### src/rtl/race_game_multi.sv
// Click-race game engine for PLAYERS players sharing one red/green light.
// Tracks per-player clicks, track position and finishing place (ties share a place).
module race_game_multi #(
  parameter int PLAYERS = 4,
  parameter int CLICK_W = 5,
  parameter int STEP_W  = 3,
  parameter int PENALTY = 0
) (
  input  logic                        clk,
  input  logic                        rst,
  input  logic                        start,
  input  logic                        enable,
  input  logic                        red,
  input  logic [PLAYERS-1:0]          click,
  input  logic [CLICK_W-1:0]          max_clicks,
  input  logic [STEP_W-1:0]           max_steps,
  output logic [PLAYERS*STEP_W-1:0]   position,
  output logic [PLAYERS*4-1:0]        status,
  output logic                        running,
  output logic                        done
);

  typedef enum logic [1:0] {IDLE, RUN, DONE} state_t;

  state_t               state, state_n;
  logic [PLAYERS-1:0]   click_q, edges, locked;
  logic [CLICK_W-1:0]   clicks_r [PLAYERS];
  logic [CLICK_W-1:0]   clicks_n [PLAYERS];
  logic [STEP_W-1:0]    pos_r [PLAYERS];
  logic [STEP_W-1:0]    pos_n [PLAYERS];
  logic [3:0]           stat_r [PLAYERS];
  logic [3:0]           stat_n [PLAYERS];
  logic [2:0]           place_r, place_n;
  logic [CLICK_W-1:0]   mc_r, mc_n;
  logic [STEP_W-1:0]    ms_r, ms_n;
  logic [CLICK_W:0]     cinc;
  logic [STEP_W-1:0]    pinc;
  logic [3:0]           fin_cnt, psum;

  assign edges = click & ~click_q;

  always_ff @(posedge clk or posedge rst) begin
    if (rst) state <= IDLE;
    else     state <= state_n;
  end

  always_comb begin
    state_n = state;
    case (state)
      IDLE:    if (start) state_n = RUN;
      RUN:     if (&locked) state_n = DONE;
      DONE:    if (start) state_n = RUN;
      default: state_n = IDLE;
    endcase
  end

  always_comb begin
    running = (state == RUN);
    done    = (state == DONE);
    for (int unsigned i = 0; i < PLAYERS; i++) begin
      locked[i]                    = stat_r[i][3];
      position[i*STEP_W +: STEP_W] = pos_r[i];
      status[i*4 +: 4]             = stat_r[i];
    end
  end

  // Next-state datapath; all players evaluated in parallel, finishers this cycle share place_r.
  always_comb begin
    clicks_n = clicks_r;
    pos_n    = pos_r;
    stat_n   = stat_r;
    mc_n     = mc_r;
    ms_n     = ms_r;
    cinc     = '0;
    pinc     = '0;
    fin_cnt  = '0;
    if (state != RUN) begin
      if (start) begin
        for (int unsigned i = 0; i < PLAYERS; i++) begin
          clicks_n[i] = '0;
          pos_n[i]    = '0;
          stat_n[i]   = 4'b0000;
        end
        mc_n = (max_clicks == '0) ? CLICK_W'(1) : max_clicks;
        ms_n = (max_steps == '0) ? STEP_W'(1) : max_steps;
      end
    end else begin
      for (int unsigned i = 0; i < PLAYERS; i++) begin
        if (edges[i] && enable && !stat_r[i][3]) begin
          if (red) begin
            if (PENALTY == 0) begin
              stat_n[i] = 4'b1000;
            end else begin
              clicks_n[i] = '0;
              pos_n[i]    = '0;
            end
          end else begin
            cinc = {1'b0, clicks_r[i]} + 1'b1;
            if (cinc == {1'b0, mc_r}) begin
              clicks_n[i] = '0;
              pinc        = pos_r[i] + STEP_W'(1);
              pos_n[i]    = pinc;
              if (pinc == ms_r) begin
                stat_n[i] = {1'b1, place_r};
                fin_cnt   = fin_cnt + 4'd1;
              end
            end else begin
              clicks_n[i] = cinc[CLICK_W-1:0];
            end
          end
        end
      end
    end
    psum    = {1'b0, place_r} + fin_cnt;
    place_n = (psum > 4'd7) ? 3'd7 : psum[2:0];
    if (state != RUN && start) place_n = 3'd1;
  end

  always_ff @(posedge clk or posedge rst) begin
    if (rst) begin
      for (int unsigned i = 0; i < PLAYERS; i++) begin
        clicks_r[i] <= '0;
        pos_r[i]    <= '0;
        stat_r[i]   <= 4'b1000;
      end
      place_r <= 3'd1;
      mc_r    <= CLICK_W'(1);
      ms_r    <= STEP_W'(1);
      click_q <= '0;
    end else begin
      clicks_r <= clicks_n;
      pos_r    <= pos_n;
      stat_r   <= stat_n;
      place_r  <= place_n;
      mc_r     <= mc_n;
      ms_r     <= ms_n;
      click_q  <= click;
    end
  end

endmodule
### config.mk
export PLATFORM = ihp-sg13g2
export DESIGN_NAME = race_game_multi
export DESIGN_NICKNAME = d
export VERILOG_FILES = /design/src/rtl/race_game_multi.sv
export SDC_FILE = /design/constraint.sdc
export NUM_CORES = 1
export LEC_CHECK = 0
export BUFFER_PORTS_ARGS = -buffer_cell sg13g2_buf_4
export CAP_MARGIN = 20
export CORE_UTILIZATION = 30
export CTS_BUF_LIST = sg13g2_buf_16
export DETAILED_ROUTE_END_ITERATION = 16
export GPL_ROUTABILITY_DRIVEN = 0
export PLACE_DENSITY_LB_ADDON = 0.2
export SLEW_MARGIN = 20
export SYNTH_ARGS = -nofsm -noshare
export SYNTH_HDL_FRONTEND = slang
export SYNTH_SLANG_ARGS = --single-unit
### constraint.sdc
create_clock -name clk -period 2.02 [get_ports clk]
set_clock_uncertainty 0.2 [all_clocks]
set_input_delay 0.404 -clock clk [delete_from_list [all_inputs] [get_ports clk]]
set_output_delay 0.404 -clock clk [all_outputs]
set_load 0.02 [all_outputs]
# Yosys cells after proc, flatten, opt, wreduce, memory -nomap -nowiden
# Cells that the tools add are included.
# totals
mem_count,0
register_bits,65
rom_bits,0
ramBits,0
latchBits,0
word_cells,168
# op_classes
div_mod_pow,0
muxes,73
n_shift,0
n_mul,0
bitwise,2
n_eq_ne,15
n_reduce_logical,48
n_addsub,12
n_lt_le_gt_ge,1
# ops
cell,n
two-way mux 4 bit,32
two-way mux 5 bit,13
two-way mux 3 bit,15
two-way mux 20 bit,2
AND reduction 4 bit,9
two-way mux 16 bit,2
adder 5 x 1 -> 6 bit (second input constant),4
== test 6 x 5 -> 1 bit,4
two-way mux 12 bit,2
nonzero test 3 bit,8
nonzero test 2 bit,8
adder 3 x 1 -> 3 bit (second input constant),4
adder 4 x 1 -> 4 bit (second input constant),3
== test 3 bit,4
AND reduction 3 bit,4
logical AND 1 bit,9
inequality test 2 x 1 -> 1 bit (second input constant),4
logical NOT 5 bit,1
adder 3 x 4 -> 4 bit,1
AND 4 bit,1
greater-than comparator 4 x 3 -> 1 bit (second input constant),1
logical NOT 1 bit,4
two-way mux 1 bit,4
two-way mux 2 bit,2
9 further kinds,10

# Logic depth before layout (Yosys ltp)
# depth
word_depth,29
depth_mapped,13
mapped_depth_nobuf,11

# Worst setup path before layout
# OpenSTA, ideal clock, no wires.
# synth_path
path_kind,reg2reg
startpoint,reg mc_r[2]
endpoint,reg place_r[1]
required_time_ns,1.702
stages_incl_launch_ff,14
n_path_buf,2
setup_slack_ns,-0.076
t_arrival_ns,1.778
cell_sequence,dfrbpq_1 > buf_16 > xnor2_1 > mux2_1 > o21ai_1 > nand4_1 > or4_1 > and2_2 > a21oi_2 > nand4_1 > buf_4 > and2_1 > a22oi_1 > and3_1
# synth_between
elab_chain_len,27
# synth_rtl
element,line_no,source
start: declaration,34,"logic [CLICK_W-1:0] mc_r, mc_n;"
start signal: assignment,135,mc_r <= mc_n;
== test 6 x 5 -> 1 bit,99,"if (cinc == {1'b0, mc_r}) begin"
two-way mux 1 bit,99,
two-way mux 1 bit,90,if (red) begin
two-way mux 1 bit,89,if (edges[i] && enable && !stat_r[i][3]) begin
two-way mux 4 bit,77,if (state != RUN) begin
adder 4 x 1 -> 4 bit,105,fin_cnt = fin_cnt + 4'd1;
two-way mux 4 bit,103,if (pinc == ms_r) begin
two-way mux 4 bit,99,
[... 12 more ...],n/a,
two-way mux 4 bit,90,
two-way mux 4 bit *,89,
two-way mux 4 bit *,77,
adder 3 x 4 -> 4 bit *,114,"psum = {1'b0, place_r} + fin_cnt;"
greater-than comparator 4 x 3 -> 1 bit,115,place_n = (psum > 4'd7) ? 3'd7 : psum[2:0];
two-way mux 3 bit *,115,
two-way mux 3 bit *,116,if (state != RUN && start) place_n = 3'd1;
named net place_n[1],33,"logic [2:0] place_r, place_n;"
end signal: assignment,134,place_r <= place_n;
end: declaration,33,
# Mark *: on every way through the listed nets, which the timed path passes. The rest lies on a longest branch. The select of a mux whose other input is x is not followed.
# A chain may end at the register's enable or synchronous reset.

# Worst setup path in the final report
# Same ends and word-level chain as after synthesis.

==> impl_metrics.env <==
export IMPL_status="complete, but fails checks"
export IMPL_violations="max-fanout violations, negative setup slack"
export IMPL_cp_data_required_time_ps=1920
export IMPL_via_per_inst=5.98
export IMPL_synthCells=493
export IMPL_finalSetupTns_ps=-536
export IMPL_drive_gt1_frac=0.153
export IMPL_holdWs_ps=84.6
export IMPL_wl_metal2_um=8700
export IMPL_yosysTopAreaCell="dfrbpq_1"
export IMPL_synthTopCellsByCount="dfrbpq_1, o21ai_1, nand2_1"
export IMPL_yosys_top_cells_area="dfrbpq_1, o21ai_1, mux2_1, nand2_1, a21oi_1"
export IMPL_criticalPathCategory="reg -> reg"
export IMPL_wl_metal4_um=401
export IMPL_placed_cell_area_um2=8720
export IMPL_period_share=1.10
export IMPL_worstSetupStartpointType="register"
export IMPL_initial_utilization=0.310
export IMPL_p_int_mw=4.71
export IMPL_switchingPower_mw=2.01
export IMPL_wl_metal3_um=7340
export IMPL_final_setup_worst_slack_ps=-200
export IMPL_switching_share=0.299
export IMPL_dieArea_um2=37900
export IMPL_ys_types=39
export IMPL_drv_fanout=1
export IMPL_grt_first_pass_wirelength_um=26000
export IMPL_power_density_nw_per_um2=695
export IMPL_pwr_share_clk=0.257
export IMPL_dr_first_iter_drc_count=145
export IMPL_synthesis_area_um2=7650
export IMPL_power_mw=6.72
export IMPL_ys_seq_area_frac=0.416
export IMPL_syn_to_final_growth_pct=26.6
export IMPL_ir_worst_vdd_mv=7.09
export IMPL_routedWlPerCell_um=24.9
export IMPL_drv_slew=0
export IMPL_p_leak_nw=998
export IMPL_sequentialPowerShare=0.390
export IMPL_synth_net_count=510
export IMPL_syn_avg_cell_area_um2=15.5
export IMPL_final_hold_violation_count=0
export IMPL_grt_pass1_vias=3996
export IMPL_clk_pin_slew_worst_paths_ps=20
export IMPL_yosysWarnings=1
export IMPL_clockRootBuffer="buf_16"
export IMPL_synth_top_cell_area_share=0.416
export IMPL_final_util=0.392
export IMPL_cts_made_buffers=17
export IMPL_antenna_found_initial=0
export IMPL_path_cells="buf_2 > xor2_1 > mux2_1 > a21oi_1 > or4_2 > nor2_2 > xnor2_1 > buf_1 > o21ai_1 > nand4_1 > buf_2 > and2_1 > a22oi_1 > and3_1"
export IMPL_rsz0062_at_grt="yes"
export IMPL_pwr_share_comb=0.353
export IMPL_maxCapViolations=0
export IMPL_synth_ff_type="dfrbpq_1"
export IMPL_core_area_um2=24700
export IMPL_cts_hold_fix_buffers=0
export IMPL_nets=665
export IMPL_die_w_um=195
export IMPL_cpPeakStageDelay_ps=290
export IMPL_min_period_ps=2220
export IMPL_critPathCaptureType="register"
export IMPL_diodes=0
export IMPL_synth_seq_cells=65
export IMPL_hold_class="in -> reg"
export IMPL_routed_wl_um=16400
export IMPL_die_y_um=195
export IMPL_drcViolationCount=0
export IMPL_tap_cells=0
export IMPL_overflow=0
export IMPL_cts_buffer_depth=2
export IMPL_crit_arrival_ps=2120
export IMPL_worst_path_most_repeated_cell="buf_2"
export IMPL_fmax_ghz=0.451
export IMPL_setup_viol=3
export IMPL_dr_pass1_iters=6
export IMPL_portBuffers=46
export IMPL_h_tree_depth=4
export IMPL_yosysMostFrequentCell="dfrbpq_1"
export IMPL_clock_latency_ps=210
export IMPL_worst_path_max_delay_cell="or4_2"
export IMPL_clock_sinks=65
export IMPL_dp_hpwl_um=13000
export IMPL_cts_tree="built"
export IMPL_timing_slew_headroom=0.876
export IMPL_io_pins=47
export IMPL_ant_nets=0
export IMPL_vias=3953
export IMPL_grt_max_degree=17
export IMPL_rows=41
export IMPL_worst_slew_pin_transition_ps=310
export IMPL_grtUsageTotal=0.0599
export IMPL_cp_max_fo=6
export IMPL_postLayoutCellArea_um2=9680
## layer usage
layer | global-route usage | vias to the layer above | share of wire
Metal3 | 0.0959 | 80 | 0.45
Metal2 | 0.149 | 1782 | 0.53
Metal4 | 0 | 0 | 0.024
Metal5 | 0 | - | 0
Metal1 | - | 2091 | -
## critical path: cells and delay by family, from the launching register on
kind,cells,cell delay (ps)
AND/OR/NAND/NOR,5,710
flip-flops,1,190
XOR/XNOR,2,300
multiplexers,1,130
buffers and inverters,3,310
AO/OA/AOI/OAI,3,260
## registers in the layout, summed over array words and instances (netlist names)
| register | flops |
|---|---|
| ms_r | 3 |
| mc_r | 5 |
| clicks_r | 20 |
| status | 16 |
| place_r | 3 |
| state | 2 |
| position | 12 |
| click_q | 4 |
## placed cells by master, fill, tap and decap left out, drive strengths merged
cell    count
buf       191
dfrbpq     65
o21ai      63
nand2      45
inv        44
mux2       29
a21oi      28
nor2       27
nand2b     20
nor4       20
nor2b      16
and2       15
nand4      13
xnor2      11
nand3       9
a22oi       9
nor3        9
and3        7
a21o        7
xor2        7
or2         7
nand3b      6
a221oi      4
or3         4
and4        3
or4         2
## cell type report
type / instances / area (µm²)
Fill cell: 1564 / 15000
Clock inverter: 15 / 81.6
Timing Repair Buffer: 174 / 1670
Sequential cell: 65 / 3190
Inverter: 29 / 160
Multi-Input combinational cell: 361 / 3800
Clock buffer: 17 / 771
## path summary, 6_finish.rpt
kind	slack [ps]	to	from	cells after the start
worst max-delay path	-200	place_r[1]	mc_r[2]	14
worst min-delay path	80	click_q[1]	click[1]	1
worst max register to register	-200	place_r[1]	mc_r[2]	14
worst min register to register	120	status[6]	status[6]	1
max in group asynchronous	800	click_q[2]	rst	4
min in group asynchronous	430	clicks_r[1]	rst	2
## kinds of logic (layout without fill, tap and decap cells)
family | count (synthesis) | after routing | share of synthesized area
XOR/XNOR | 18 | 18 | 0.0342
AO/OA/AOI/OAI | 111 | 111 | 0.141
AND/OR/NAND/NOR | 203 | 203 | 0.249
buffers and inverters | 67 | 235 | 0.0895
multiplexers | 29 | 29 | 0.0693
flip-flops | 65 | 65 | 0.416
## timing repair
item | CTS | global route
gates resized for setup | 5 | 3
pin swaps | 8 | 7
setup endpoints to repair | 3 | 3
setup buffers | 5 | 4
endpoints found under the hold margin | 0 | 0
## power groups by stage
stage / Sequential (mW) / Combinational, mW / Clock (mW)
final: 2.62 / 2.37 / 1.73
after global routing: 2.67 / 2.63 / 1.82
after global placement: 2.63 / 2.31 / 0
after CTS: 2.63 / 2.37 / 1.75
after floorplan: 2.59 / 1.69 / 0
after detailed placement: 2.63 / 2.35 / 0
## through the flow
stage / instances / setup WS [ps]
6_report: 661 / -200
5_1_grt: 661 / -360
4_1_cts: 657 / -173
3_5_place_dp: 620 / -284
3_3_place_gp: 620 / -181
2_1_floorplan: 493 / -19.0
Power figures use the tool's default switching activity.
